$ cat config.mk
export PLATFORM = ihp-sg13g2
export DESIGN_NAME = rs_encoder_flat
export DESIGN_NICKNAME = d
export VERILOG_FILES = /design/src/rtl/rs_pkg.sv /design/src/rtl/rs_encoder_if.sv /design/src/rtl/gf_const_mult.sv /design/src/rtl/rs_encoder.sv /design/src/flat_wrapper.sv
export SDC_FILE = /design/constraint.sdc
export NUM_CORES = 1
export LEC_CHECK = 0
export ABC_AREA = 1
export BUFFER_PORTS_ARGS = -buffer_cell sg13g2_buf_2
export CAP_MARGIN = 15
export CORE_MARGIN = 35
export CORE_UTILIZATION = 43
export DETAILED_ROUTE_END_ITERATION = 12
export SLEW_MARGIN = 20
export SYNTH_ARGS = -nofsm -noshare
export SYNTH_HDL_FRONTEND = slang
export SYNTH_HIERARCHICAL = 1
export SYNTH_SLANG_ARGS = --single-unit
export TNS_END_PERCENT = 100
$ cat constraint.sdc
create_clock -name Clk -period 3.5 [get_ports Clk]
set_input_delay 0.35 -clock Clk [delete_from_list [all_inputs] [get_ports Clk]]
set_output_delay 0.35 -clock Clk [all_outputs]
set_load 0.02 [all_outputs]
$ cat src/rtl/rs_pkg.sv
// rs_pkg -- shared definitions for the RS(204,188) encoder and syndrome blocks.
//   N, K, NPAR   : codeword length, message length, parity symbol count
//   PRIM_POLY    : GF(256) field polynomial x^8+x^4+x^3+x^2+1
//   GEN[0..15]   : generator coefficients g0..g15 of
//                  g(x) = (x+a^0)(x+a^1)...(x+a^15), g16 = 1 implicit
//   rs_state_e   : encoder FSM states
//   gf_xtime / gf_mul_alpha_pow : constant-only helpers used to build XOR trees
package rs_pkg;

    localparam int N    = 204;
    localparam int K    = 188;
    localparam int NPAR = 16;

    localparam logic [8:0] PRIM_POLY = 9'h11D;

    localparam logic [7:0] GEN [NPAR] = '{
        8'h3B, 8'h24, 8'h32, 8'h62, 8'hE5, 8'h29, 8'h41, 8'hA3,
        8'h08, 8'h1E, 8'hD1, 8'h44, 8'hBD, 8'h68, 8'h0D, 8'h3B
    };

    typedef enum logic [1:0] {
        IDLE   = 2'd0,
        DATA   = 2'd1,
        PARITY = 2'd2
    } rs_state_e;

    // Multiply by alpha (x) modulo the field polynomial.
    function automatic logic [7:0] gf_xtime(input logic [7:0] b);
        return {b[6:0], 1'b0} ^ (b[7] ? PRIM_POLY[7:0] : 8'h00);
    endfunction

    // c * alpha^n, evaluated at elaboration time only.
    function automatic logic [7:0] gf_mul_alpha_pow(input logic [7:0] c, input int n);
        logic [7:0] r;
        r = c;
        for (int i = 0; i < n; i++) begin
            r = gf_xtime(r);
        end
        return r;
    endfunction

endpackage

$ cat src/rtl/rs_encoder_if.sv
// rs_encoder_if -- byte stream bundle around the RS encoder.
//   Msg_In/In_Valid/In_Ready : upstream message bytes, transfer = In_Valid & In_Ready
//   Code_Out/Out_Valid       : codeword bytes, no backpressure
//   Out_Sop/Out_Eop          : first / last byte of each 204-byte codeword
// master = the environment (source of messages, sink of codewords)
// slave  = the encoder
interface rs_encoder_if;

    logic [7:0] Msg_In;
    logic       In_Valid;
    logic       In_Ready;
    logic [7:0] Code_Out;
    logic       Out_Valid;
    logic       Out_Sop;
    logic       Out_Eop;

    modport master (
        output Msg_In,
        output In_Valid,
        input  In_Ready,
        input  Code_Out,
        input  Out_Valid,
        input  Out_Sop,
        input  Out_Eop
    );

    modport slave (
        input  Msg_In,
        input  In_Valid,
        output In_Ready,
        output Code_Out,
        output Out_Valid,
        output Out_Sop,
        output Out_Eop
    );

endinterface

$ cat src/rtl/gf_const_mult.sv
// gf_const_mult -- GF(256) multiply by a fixed constant.
//   a_i   : 8-bit field element
//   p_o   : a_i * CONST, a pure XOR tree
//   CONST : constant multiplicand
// Column i of the multiply matrix is CONST * alpha^i; the product is the XOR
// of the columns selected by the set bits of a_i.
module gf_const_mult #(
    parameter logic [7:0] CONST = 8'h01
) (
    input  logic [7:0] a_i,
    output logic [7:0] p_o
);
    import rs_pkg::*;

    logic [7:0] term [8];

    for (genvar i = 0; i < 8; i++) begin : g_col
        localparam logic [7:0] COL = gf_mul_alpha_pow(CONST, i);
        assign term[i] = a_i[i] ? COL : 8'h00;
    end

    always_comb begin
        p_o = 8'h00;
        for (int i = 0; i < 8; i++) begin
            p_o = p_o ^ term[i];
        end
    end

endmodule

$ cat src/rtl/rs_encoder.sv
// rs_encoder -- systematic shortened RS(204,188) encoder, t = 8.
//   Clk   : sole clock, rising edge
//   Reset : synchronous, active low
//   bus   : rs_encoder_if.slave (message bytes in, codeword bytes out)
// Message bytes are forwarded with one cycle of latency while a 16-stage LFSR
// divides by g(x); the parity bytes follow immediately from R15.
//
// state  | meaning
// -------+--------------------------------------------------------------
// IDLE   | waiting for the first byte of a frame, LFSR all zero
// DATA   | accepting message bytes 2..188, gaps allowed
// PARITY | shifting out R15 for 16 cycles, input stalled
module rs_encoder
    import rs_pkg::*;
(
    input  logic    Clk,
    input  logic    Reset,
    rs_encoder_if.slave bus
);

    localparam logic [7:0] LAST_MSG = 8'(K - 1);
    localparam logic [7:0] LAST_CW  = 8'(N - 1);

    rs_state_e  state_q;
    logic [7:0] count_q;
    logic [7:0] par_q [NPAR];
    logic [7:0] par_d [NPAR];
    logic [7:0] code_q;
    logic       valid_q;
    logic       sop_q;
    logic       eop_q;
    logic       ready_q;

    logic       accept;
    logic [7:0] fb;
    logic [7:0] gfb [NPAR];

    assign accept = bus.In_Valid & ready_q;
    assign fb     = bus.Msg_In ^ par_q[NPAR-1];

    for (genvar k = 0; k < NPAR; k++) begin : g_mult
        gf_const_mult #(.CONST(GEN[k])) u_mult (
            .a_i (fb),
            .p_o (gfb[k])
        );
    end

    // One LFSR step for an accepted message byte.
    always_comb begin
        par_d[0] = gfb[0];
        for (int k = 1; k < NPAR; k++) begin
            par_d[k] = par_q[k-1] ^ gfb[k];
        end
    end

    always_ff @(posedge Clk) begin
        if (!Reset) begin
            state_q <= IDLE;
            count_q <= 8'd0;
            code_q  <= 8'h00;
            valid_q <= 1'b0;
            sop_q   <= 1'b0;
            eop_q   <= 1'b0;
            ready_q <= 1'b0;
            for (int k = 0; k < NPAR; k++) begin
                par_q[k] <= 8'h00;
            end
        end else begin
            valid_q <= 1'b0;
            sop_q   <= 1'b0;
            eop_q   <= 1'b0;
            case (state_q)
                IDLE, DATA: begin
                    ready_q <= 1'b1;
                    if (accept) begin
                        code_q  <= bus.Msg_In;
                        valid_q <= 1'b1;
                        sop_q   <= (count_q == 8'd0);
                        count_q <= count_q + 8'd1;
                        for (int k = 0; k < NPAR; k++) begin
                            par_q[k] <= par_d[k];
                        end
                        if (count_q == LAST_MSG) begin
                            state_q <= PARITY;
                            ready_q <= 1'b0;
                        end else begin
                            state_q <= DATA;
                        end
                    end
                end
                PARITY: begin
                    code_q  <= par_q[NPAR-1];
                    valid_q <= 1'b1;
                    eop_q   <= (count_q == LAST_CW);
                    par_q[0] <= 8'h00;
                    for (int k = 1; k < NPAR; k++) begin
                        par_q[k] <= par_q[k-1];
                    end
                    if (count_q == LAST_CW) begin
                        state_q <= IDLE;
                        count_q <= 8'd0;
                        ready_q <= 1'b1;
                        for (int k = 0; k < NPAR; k++) begin
                            par_q[k] <= 8'h00;
                        end
                    end else begin
                        count_q <= count_q + 8'd1;
                    end
                end
                default: begin
                    state_q <= IDLE;
                    count_q <= 8'd0;
                    ready_q <= 1'b0;
                end
            endcase
        end
    end

    assign bus.In_Ready  = ready_q;
    assign bus.Code_Out  = code_q;
    assign bus.Out_Valid = valid_q;
    assign bus.Out_Sop   = sop_q;
    assign bus.Out_Eop   = eop_q;

endmodule
$ cat src/flat_wrapper.sv
// flat-port wrapper written by rule: the top's interface ports become plain ports
module rs_encoder_flat import rs_pkg::*;
  (Clk, Reset, bus_Msg_In, bus_In_Valid, bus_In_Ready, bus_Code_Out, bus_Out_Valid, bus_Out_Sop, bus_Out_Eop);
  rs_encoder_if bus_i ();
  input  logic Clk;
  input  logic Reset;
  input wire logic [$bits(bus_i.Msg_In)-1:0] bus_Msg_In;
  input wire logic [$bits(bus_i.In_Valid)-1:0] bus_In_Valid;
  output wire logic [$bits(bus_i.In_Ready)-1:0] bus_In_Ready;
  output wire logic [$bits(bus_i.Code_Out)-1:0] bus_Code_Out;
  output wire logic [$bits(bus_i.Out_Valid)-1:0] bus_Out_Valid;
  output wire logic [$bits(bus_i.Out_Sop)-1:0] bus_Out_Sop;
  output wire logic [$bits(bus_i.Out_Eop)-1:0] bus_Out_Eop;
  assign bus_i.Msg_In = bus_Msg_In;
  assign bus_i.In_Valid = bus_In_Valid;
  assign bus_In_Ready = bus_i.In_Ready;
  assign bus_Code_Out = bus_i.Code_Out;
  assign bus_Out_Valid = bus_i.Out_Valid;
  assign bus_Out_Sop = bus_i.Out_Sop;
  assign bus_Out_Eop = bus_i.Out_Eop;
  rs_encoder u_core (.Clk(Clk), .Reset(Reset), .bus(bus_i));
endmodule
## Yosys cells after proc, flatten, opt, wreduce, memory -nomap -nowiden

Memory sizes are Yosys's and may differ from the RTL's.
Index checks and enable logic that the tools add are counted.
W data, S select, Z words.

| operators by class | value |
|---|---|
| reductions and logical operators | 8 |
| add/subtract/negate cells | 1 |
| mux-type cells | 194 |
| bitwise logic cells | 170 |
| eq/ne operators | 6 |

Operators with widths:

| operator | count |
|---|---|
| $mux W8 | 108 |
| $xor A8 B8 Y8 | 69 |
| $mux W7 | 30 |
| $xor A8 B7 Y8 | 26 |
| $xor A8 B6 Y8 | 14 |
| $mux W6 | 18 |
| $xor A8 B5 Y8 | 8 |
| $or A1 B1 Y1 | 48 |
| $mux W5 | 9 |
| $pmux W8 S2 | 2 |
| $eq A8 B8 Y1 const B | 2 |
| $mux W4 | 4 |
| $xor A8 B3 Y8 | 2 |
| $xor A8 B4 Y8 | 2 |
| $mux W1 | 15 |
| $add A8 B1 Y8 const B | 1 |
| $logic_not A8 Y1 | 1 |
| $mux W2 | 3 |
| $mux W3 | 2 |
| $reduce_and A2 Y1 | 3 |
| $ne A2 B1 Y1 const B | 2 |
| $pmux W1 S2 | 2 |
| $pmux W2 S2 | 1 |
| $reduce_and A3 Y1 | 1 |
| 6 further kinds | 6 |

| storage, ports and cells | value |
|---|---|
| flip-flop bits (word level) | 22 |
| output and inout port bits | 12 |
| memories kept | 1 |
| input port bits | 11 |
| bits in writable memories | 128 |

Memories:

| memory | depth | bits a word | rd ports | clocked after memory_dff | wr ports | RTL line | RTL |
|---|---|---|---|---|---|---|---|
| u_core.par_q | 16 | 8 | 16 | 0 | 16 | rs_encoder.sv:26 | `logic [7:0] par_q [NPAR];` |

## Depth between registers and ports, before layout

Gate-level depths: netlist of the first run.
An unclocked memory read counts as a cell.

| logic depth | value |
|---|---|
| depth in word-level cells | 14 |
| depth in mapped cells | 13 |
| gate-level depth less buffers | 13 |

## Hierarchy

Netlist of the first run, hierarchy kept.

By module, submodules not included:

| module | instances | sequential area each (um^2) | cells an instance | area an instance (um^2) |
|---|---|---|---|---|
| rs_encoder | 1 | 7348.3 | 920 | 14924.3 |
| gf_const_mult (u_core.g_mult[0].u_mult ...) | 2 | 0.0 | 35 | 379.2 |
| gf_const_mult (u_core.g_mult[9].u_mult) | 1 | 0.0 | 47 | 511.7 |
| gf_const_mult (u_core.g_mult[7].u_mult) | 1 | 0.0 | 49 | 486.3 |
| gf_const_mult (u_core.g_mult[10].u_mult) | 1 | 0.0 | 48 | 460.9 |
| gf_const_mult (u_core.g_mult[4].u_mult) | 1 | 0.0 | 42 | 439.1 |
| gf_const_mult (u_core.g_mult[12].u_mult) | 1 | 0.0 | 41 | 424.6 |
| gf_const_mult (u_core.g_mult[1].u_mult) | 1 | 0.0 | 38 | 422.8 |
| gf_const_mult (u_core.g_mult[3].u_mult) | 1 | 0.0 | 37 | 395.5 |
| gf_const_mult (u_core.g_mult[5].u_mult) | 1 | 0.0 | 31 | 393.7 |
| gf_const_mult (u_core.g_mult[14].u_mult) | 1 | 0.0 | 38 | 375.6 |
| gf_const_mult (u_core.g_mult[13].u_mult) | 1 | 0.0 | 29 | 348.4 |
| gf_const_mult (u_core.g_mult[2].u_mult) | 1 | 0.0 | 36 | 332.0 |
| gf_const_mult (u_core.g_mult[11].u_mult) | 1 | 0.0 | 25 | 264.9 |
| +2 rows | n/a | n/a | n/a | n/a |

## Worst setup path after synthesis of the first run

OpenSTA, ideal clock, no wires.

| timing path | value |
|---|---|
| kind | input -> register |
| start point | input port bus_Msg_In[7] |
| end point | memory u_core.par_q[9][7] (netlist: u_core/par_q[1][15]) |
| stages | 8 |
| path slack | 0.164 ns |
| library setup time | 0.124 ns |
| arrival time | 3.212 ns |
| buffers on the path | 0 |
| cells stage by stage | xor2_1 -> xnor2_1 -> nand2b_1 -> nand2_1 -> xnor2_1 -> xor2_1 -> a22oi_1 -> a21oi_1 |

RTL lines:

| what | RTL line | RTL |
|---|---|---|
| from (decl) | flat_wrapper.sv:7 | `input wire logic [$bits(bus_i.Msg_In)-1:0] bus_Msg_In;` |
| to (decl) | rs_encoder.sv:26 |  |

==> impl_metrics.toml, run 1 <==
[timing]
final_max_slew_viol_count = 0
whs_ps = 190.7
setup_violations = 0
relSlewSlack = 0.7407
fanout_violations = 1
rsz0062_at_grt = "no"
skew_ps = 27.35
worst_slew_pin_slew_ps = 650.3
fin_crit_sh = 0.6025
period_minus_slack_ps = 2109
layout_setup_ws_ps = 1391
fmax_mhz = 474.2
tns_ps = 0
finalHoldViolations = 0

[grt]
track_usage = 0.05672
grt_max_degree = 17
grt-ovfl-total = 0
antenna_found_initial = 0
grt_pass1_vias = 9653
grt_pass1_wl_um = 58770

[critical_path]
r2r-end = "u_core/par_q[0][57]"
cp.arrival_ps = 2340
r2r_setup_slack_ps = 1390
endpoint_kind = "flop"
path_class = "flop to flop"
slowest_delay_ps = 300
crit_path_cell_trace = "xor2_1 > buf_1 > buf_1 > buf_1 > xnor2_1 > xnor2_1 > nand2_1 > nand2_1 > nand2_1 > xnor2_1 > nand2_2 > o21ai_1"
r2r_cells = 12
startpoint = "u_core/par_q[1][57]"
critPathLaunchType = "flop"
cp_num_buf_inv = 3
required_ps = 3730
crit-reg2reg-launch = "u_core/par_q[1][57]"
crit_family = "XOR/XNOR gates"
crit_path_max_fanout = 6
slowest_stage = "xor2_1"

[logic_synthesis]
yosysSeqAreaShare = 0.3507
synth_ff_type = "dfrbpq_1"
ys_top_cells_by_area = "dfrbpq_1 35%, xnor2_1 18%, nand2_1 11%, xor2_1 6.7%, o21ai_1 5.3%"
syn_area_per_cell_sq_um = 14.12
yosysWarnings = 20
post_synth_num_cell_types = 29
synth.most_common_cell = "nand2_1"
synth_top_cell_area_share = 0.3507
syn_inst = 1484
ys_ff_latch = 150
synth_largest_area_cell = "dfrbpq_1"
synth_commonest_cells = "323 x nand2_1, 267 x xnor2_1, 150 x dfrbpq_1"
synthesis.area_sq_um = 20950

[final_layout]
num_antenna_cells = 0
syn2layout_area_growth_pct = 13.69
fillers = 2813
utilization = 0.5018
fin_nets = 1797
drive_above_1_share = 0.1059

[cts]
ctsHoldBuffers = 0
cts_tree = "done"
ctsHtreeMaxLevel = 5
cts_setup_buffers = 0
clock_sinks = 150
cts_made_buffers = 49
insertion_delay_ps = 390
cts_resized = 0
path_clk_slew_ps = 30
cts_buffer_depth = 3
cts-root-buf = "buf_8"

[detailed_routing]
drt_pass1_iterations = 4
routed_wirelength_um = 36490
drtAntennaViolNets = 0
wl_per_cell_um = 20.34
dr_total_vias = 9421
dr.first_iter.drc_count = 374
route.detailed.drc = 0
vias_per_cell = 5.251

[floorplan]
die_area_sq_um = 84530
design.core.area_sq_um = 47470
initial_core_util = 0.4414
dieHeight_um = 290.7
pin_count = 23
num_rows = 57
die_x_um = 290.7
taps = 0

[place]
dp_hpwl_um = 28240
io_buffers = 22
pre_cts_ws_ps = 1222
place_congestion = 0.4788

[worst_hold_path]
hp-class = "input port to flop"
holdPathEnd = "u_core/bus.Code_Out[2]"
hp-start = "Reset"
hold_depth = 3

[job]
max_cap_viol_count = 0

[power_and_ir_drop]
leakage_nw = 1596
power.density_nw_per_um2 = 265.1
power_mw = 6.315
peakVddDrop_uv = 11400

[outcome]
outcome = "finished with violations"
violations = "fanout limit"
how the worst max path moves through the flow:
| stage | endpoint | slack, ps | depth (start not counted) |
|---|---|---|---|
| after global placement | u_core/par_q[0][18] | 1220 | 12 |
| after floorplan | u_core/par_q[1][15] | 160 | 8 |
| after global routing | u_core/par_q[0][57] | 1130 | 12 |
| final | u_core/par_q[0][57] | 1390 | 12 |
| after CTS | u_core/par_q[0][61] | 1370 | 12 |
| after detailed placement | u_core/par_q[0][57] | 1220 | 13 |
cells by family after synthesis:
| logic type | after synthesis | synth area share |
|---|---|---|
| compound gates | 170 | 0.07607 |
| simple gates | 604 | 0.2363 |
| buf+inv | 196 | 0.08504 |
| other cells | 1 | 0.0003464 |
| xor+xnor | 363 | 0.2515 |
| flops | 150 | 0.3507 |
area by class of cell:
type	count	area (sq um)	share of cell area
Multi-Input combinational cell	1137	11820	0.4960
Inverter	139	794.7	0.03336
Tie cell	150	1089	0.04570
Clock buffer	49	1504	0.06314
Clock inverter	10	54.43	0.002285
Sequential cell	150	7348	0.3085
Timing Repair Buffer	159	1216	0.05103
layout by cell type (no fill, tap or decap), types with 2 or more instances in the layout:
cell type  synthesis  final
a21oi_1           20     20
a22oi_1           26     26
buf_1              7    133
buf_16             8     16
buf_2             25     25
buf_8             11     34
dfrbpq_1         150    150
inv_1            126    136
inv_2             11     11
nand2_1          323    323
nand2_2           88     88
nand2b_1          17     17
nand2b_2           7      7
nand3_1           63     63
nand3b_1           2      2
nor2_1            89     89
nor2_2             6      6
nor2b_1            3      3
nor3_1             4      4
o21ai_1          123    123
tiehi              1    150
xnor2_1          267    267
xor2_1            96     96
sequential cells by signal (all words and copies together) (netlist names):
signal and cells:
u_core/bus.Out_Sop 1, u_core/state_q 2, u_core/count_q 8, u_core/bus.Out_Valid 1
u_core/par_q 128, u_core/bus.In_Ready 1, u_core/bus.Code_Out 8, u_core/bus.Out_Eop 1
worst register-to-register path: stages (launching register included):
cell and delay [ps]:
dfrbpq_1 200, xor2_1 300, buf_1 250, buf_1 220
buf_1 190, xnor2_1 240, xnor2_1 140, nand2_1 70
nand2_1 50, nand2_1 70, xnor2_1 110, nand2_2 70
o21ai_1 40
through the flow:
| step | area [sq um] | cells |
|---|---|---|
| finish | 23820 | 1794 |
| global route | 23820 | 1794 |
| CTS | 23820 | 1794 |
| detailed placement | 22260 | 1735 |
| global placement | 22260 | 1735 |
| floorplan | 22030 | 1633 |
power by group:
part | switching [mW] | internal (mW)
registers | 0.0847 | 2.55
clock network | 0.630 | 1.36
logic | 0.938 | 0.743
routing by layer:
metal | vias up | global-route usage | wire length (um)
Metal1 | 5170 | - | -
Metal5 | - | 0 | 4
Metal3 | 149 | 0.09437 | 16730
Metal4 | 2 | 0 | 846
Metal2 | 4100 | 0.1364 | 18910
(Power assumes the default switching activity.)
==> inputs of run 2 (changes only) <==
- clock period: 3.5 -> 2.2 ns (I/O delays scaled with it)
==> impl_metrics.toml, run 2 (synthesized netlist as in run 1, its figures left out) <==
[detailed_routing]
route.detailed.drc = 0
routed_wirelength_um = 37350
vias_per_cell = 5.259
dr_total_vias = 9567
wl_per_cell_um = 20.53
dr.first_iter.drc_count = 363
drtAntennaViolNets = 0
drt_pass1_iterations = 4

[timing]
fmax_mhz = 521.9
relSlewSlack = 0.8321
whs_ps = 71.51
worst_slew_pin_slew_ps = 421.0
setup_violations = 0
final_max_slew_viol_count = 0
fin_crit_sh = 0.8710
skew_ps = 21.77
fanout_violations = 1
finalHoldViolations = 0
rsz0062_at_grt = "no"
period_minus_slack_ps = 1916

[final_layout]
num_antenna_cells = 0
final_common_cell = "nand2_1"
syn2layout_area_growth_pct = 15.00
layout_common_cells = "317 x nand2_1, 267 x xnor2_1, 150 x dfrbpq_1, 150 x tiehi, 135 x inv_1"
drive_above_1_share = 0.1226
final_cells = 1819
largest_reg_flops = 128
fin_nets = 1822
fillers = 2778
largest_register = "u_core/par_q"

[floorplan]
die_area_sq_um = 84530
initial_core_util = 0.4414
design.core.area_sq_um = 47470
dieHeight_um = 290.7
taps = 0
pin_count = 23
num_rows = 57
die_x_um = 290.7

[critical_path]
crit_family = "buffers and inverters"
r2r_cells = 14
required_ps = 2430
crit_path_max_fanout = 7
slowest_stage = "xor2_1"
cp_num_buf_inv = 3
r2r_setup_slack_ps = 280
crit-reg2reg-launch = "u_core/par_q[1][60]"
critPathLaunchType = "flop"
cp.arrival_ps = 2150
path_class = "flop to flop"
endpoint_kind = "flop"
slowest_delay_ps = 360
r2r-end = "u_core/par_q[0][30]"
crit_path_cell_trace = "xor2_1 > buf_4 > buf_1 > inv_1 > nand2_1 > nand2_1 > nand2_1 > nand2_1 > nand2b_1 > nand2_1 > nand2_1 > xnor2_1 > nand2_2 > o21ai_1"
cpMostUsedCell = "nand2_1"

[grt]
grt_pass1_wl_um = 60210
busiest_layer = "Metal2"
metal3_usage = 0.09397
gr-usage-metal4 = 0.0003486
metal2_usage = 0.1434
grt_max_degree = 17
grt_pass1_vias = 9851
track_usage = 0.05824
grt-ovfl-total = 0
antenna_found_initial = 0

[cts]
cts_tree = "done"
cts_buffer_depth = 3
cts-root-buf = "buf_8"
path_clk_slew_ps = 30
clock_sinks = 150
insertion_delay_ps = 380
ctsHtreeMaxLevel = 5
cts_resized = 0
cts_made_buffers = 49
cts_setup_buffers = 0
ctsHoldBuffers = 0

[job]
max_cap_viol_count = 0

[power_and_ir_drop]
power.density_nw_per_um2 = 419.1
peakVddDrop_uv = 11250
power_mw = 10.10
leakage_nw = 1583

[worst_hold_path]
hp-class = "input port to flop"
hp-start = "Reset"
holdPathEnd = "u_core/count_q[0]"
hold_depth = 3

[outcome]
violations = "fanout limit"
outcome = "finished with violations"

[place]
place_congestion = 0.4907
dp_hpwl_um = 29200
io_buffers = 22
placed_cells = 1760
[run 2: cell types whose count changed in the layout (fill, tap and decap cells not counted)]
| cell | change |
|---|---|
| inv_1 | -1 |
| buf_4 | +4 |
| nand2_1 | -6 |
| nand2_2 | +6 |
| buf_2 | +22 |
| buf_1 | -1 |
| inv_2 | +1 |
[run 2: final cells by class]
type,count,area [sq um],share of cell area
clock buffers,49,1504,0.06242
repair buffers,184,1466,0.06084
clock inverters,10,54.43,0.002259
tie cells,150,1089,0.04518
multi-input cells,1137,11840,0.4913
inverters,139,796.5,0.03306
flip-flops and latches,150,7348,0.3050
[run 2: worst max path at each step]
stage,cells past startpoint,slack (ps),end,start
floorplan,8,-920,u_core/par_q[1][15],bus_Msg_In[7]
global placement,12,300,u_core/par_q[0][26],bus_Msg_In[2]
detailed placement,12,280,u_core/par_q[0][26],bus_Msg_In[2]
CTS,11,310,u_core/par_q[0][26],u_core/par_q[1][58]
global route,14,60,u_core/par_q[0][26],u_core/par_q[1][60]
finish,14,280,u_core/par_q[0][30],u_core/par_q[1][60]
[run 2: worst register-to-register path, delay by kind of cell, from the launching register on]
kind / cells / stage delay, ps
buffers and inverters: 3 / 530
XOR/XNOR: 2 / 460
flip-flops: 1 / 240
AO/OA/AOI/OAI: 1 / 50
AND/OR/NAND/NOR: 8 / 500
[run 2: metal layers]
| layer | share of wire | wire length (um) |
|---|---|---|
| Metal5 | 0 | 0 |
| Metal4 | 0.022 | 806 |
| Metal2 | 0.54 | 20060 |
| Metal3 | 0.44 | 16480 |
[run 2: stage by stage]
| stage | setup TNS, ps | setup slack, ps | area (sq um) | util |
|---|---|---|---|---|
| floorplan | -84840 | -923.5 | 22060 | - |
| global placement | 0 | 304.2 | 22540 | 0.4748 |
| detailed placement | 0 | 282.6 | 22540 | 0.4748 |
| CTS | 0 | 305.3 | 24100 | 0.5076 |
| global route | 0 | 64.85 | 24100 | 0.5076 |
| finish | 0 | 283.8 | 24100 | 0.5076 |
[run 2: report_power, final]
| part | internal (mW) | switching (mW) |
|---|---|---|
| registers | 4.06 | 0.133 |
| clock network | 2.17 | 1.00 |
| logic | 1.19 | 1.54 |
==> inputs of run 3 (changes only) <==
- clock period: 2.2 -> 2.5 ns (I/O delays scaled with it)
==> impl_metrics.toml, run 3 (synthesized netlist as in run 1, its figures left out) <==
[outcome]
outcome = "finished with violations"
violations = "fanout limit"

[grt]
grt-ovfl-total = 0
track_usage = 0.05802
grt_max_degree = 17
grt_pass1_vias = 9778
grt_pass1_wl_um = 60040
antenna_found_initial = 0

[critical_path]
required_ps = 2730
r2r-end = "u_core/par_q[0][37]"
path_class = "flop to flop"
cp_num_buf_inv = 2
crit_family = "XOR/XNOR gates"
slowest_stage = "xor2_1"
slowest_delay_ps = 390
crit_path_cell_trace = "xor2_1 > buf_1 > buf_1 > nand2_1 > nand2_2 > xor2_1 > xnor2_1 > nand2_1 > xnor2_1 > nand2_2 > o21ai_1"
crit_path_max_fanout = 7
r2r_cells = 11
r2r_setup_slack_ps = 450
critPathLaunchType = "flop"
endpoint_kind = "flop"
crit-reg2reg-launch = "u_core/par_q[1][62]"
cp.arrival_ps = 2280

[detailed_routing]
drt_pass1_iterations = 4
dr_total_vias = 9488
dr.first_iter.drc_count = 397
routed_wirelength_um = 37190
route.detailed.drc = 0
vias_per_cell = 5.257
wl_per_cell_um = 20.60
drtAntennaViolNets = 0

[floorplan]
die_area_sq_um = 84530
dieHeight_um = 290.7
taps = 0
design.core.area_sq_um = 47470
pin_count = 23
num_rows = 57
initial_core_util = 0.4414
die_x_um = 290.7

[final_layout]
syn2layout_area_growth_pct = 14.37
utilization = 0.5048
fillers = 2766
num_antenna_cells = 0
layout_common_cells = "317 x nand2_1, 267 x xnor2_1, 150 x dfrbpq_1, 150 x tiehi, 135 x inv_1"
largest_reg_flops = 128
drive_above_1_share = 0.1163
largest_register = "u_core/par_q"
final_common_cell = "nand2_1"
fin_nets = 1808

[worst_hold_path]
hp-class = "input port to flop"
holdPathEnd = "u_core/count_q[0]"
hold_depth = 3
hp-start = "Reset"

[cts]
insertion_delay_ps = 380
ctsHtreeMaxLevel = 5
cts_tree = "done"
cts_made_buffers = 49
clock_sinks = 150
cts_setup_buffers = 0
cts-root-buf = "buf_8"
cts_resized = 0
ctsHoldBuffers = 0
path_clk_slew_ps = 30
cts_buffer_depth = 3

[timing]
relSlewSlack = 0.8187
whs_ps = 107.1
skew_ps = 14.57
rsz0062_at_grt = "no"
final_max_slew_viol_count = 0
period_minus_slack_ps = 2049
fmax_mhz = 488.0
fin_crit_sh = 0.8196
layout_setup_ws_ps = 450.9
tns_ps = 0
worst_slew_pin_slew_ps = 454.6
setup_violations = 0
finalHoldViolations = 0
fanout_violations = 1

[place]
place_congestion = 0.4848
dp_hpwl_um = 28970
pre_cts_ws_ps = 456.3
io_buffers = 22

[power_and_ir_drop]
power_mw = 8.877
power.density_nw_per_um2 = 370.4
leakage_nw = 1597
peakVddDrop_uv = 11300

[job]
max_cap_viol_count = 0
## run 3: metal layers
| metal | vias to the layer above | GRT usage | wire, um |
|---|---|---|---|
| Metal1 | 5212 | - | - |
| Metal2 | 4141 | 0.1429 | 20330 |
| Metal3 | 135 | 0.09385 | 16200 |
| Metal4 | 0 | 0 | 651 |
| Metal5 | - | 0 | 0 |
## run 3: final cells by class
class                           instances  area, sq um  share of cell area
Multi-Input combinational cell       1137        11840              0.4939
Clock inverter                         10        54.43            0.002271
Inverter                              139        796.5             0.03324
Timing Repair Buffer                  170         1335             0.05572
Sequential cell                       150         7348              0.3066
Tie cell                              150         1089             0.04543
Clock buffer                           49         1504             0.06277
## run 3: worst reg2reg max path, stage by stage (launching register included)
cell      delay, ps
dfrbpq_1        210
xor2_1          390
buf_1           250
buf_1           220
nand2_1         140
nand2_2         100
xor2_1          170
xnor2_1         130
nand2_1          90
xnor2_1         110
nand2_2          70
o21ai_1          50
## run 3: power breakdown
part / internal [mW] / switching (mW)
combinational: 1.04 / 1.34
sequential: 3.58 / 0.116
clock: 1.91 / 0.892
total: 6.53 / 2.35
## run 3: worst max-delay path by stage
stage | from | end | slack [ps] | cells after the start
floorplan | bus_Msg_In[7] | u_core/par_q[1][15] | -650 | 8
global placement | bus_Msg_In[5] | u_core/par_q[0][56] | 520 | 13
detailed placement | bus_Msg_In[6] | u_core/par_q[0][37] | 460 | 12
CTS | u_core/par_q[1][62] | u_core/par_q[0][37] | 470 | 11
global route | u_core/par_q[1][62] | u_core/par_q[0][37] | 330 | 11
finish | u_core/par_q[1][62] | u_core/par_q[0][37] | 450 | 11
## run 3: stage by stage
stage          instances  cell area, sq um
6_report            1805             23960
5_1_grt             1805             23960
3_5_place_dp        1746             22410
3_3_place_gp        1746             22410
4_1_cts             1805             23960
2_1_floorplan       1633             22060
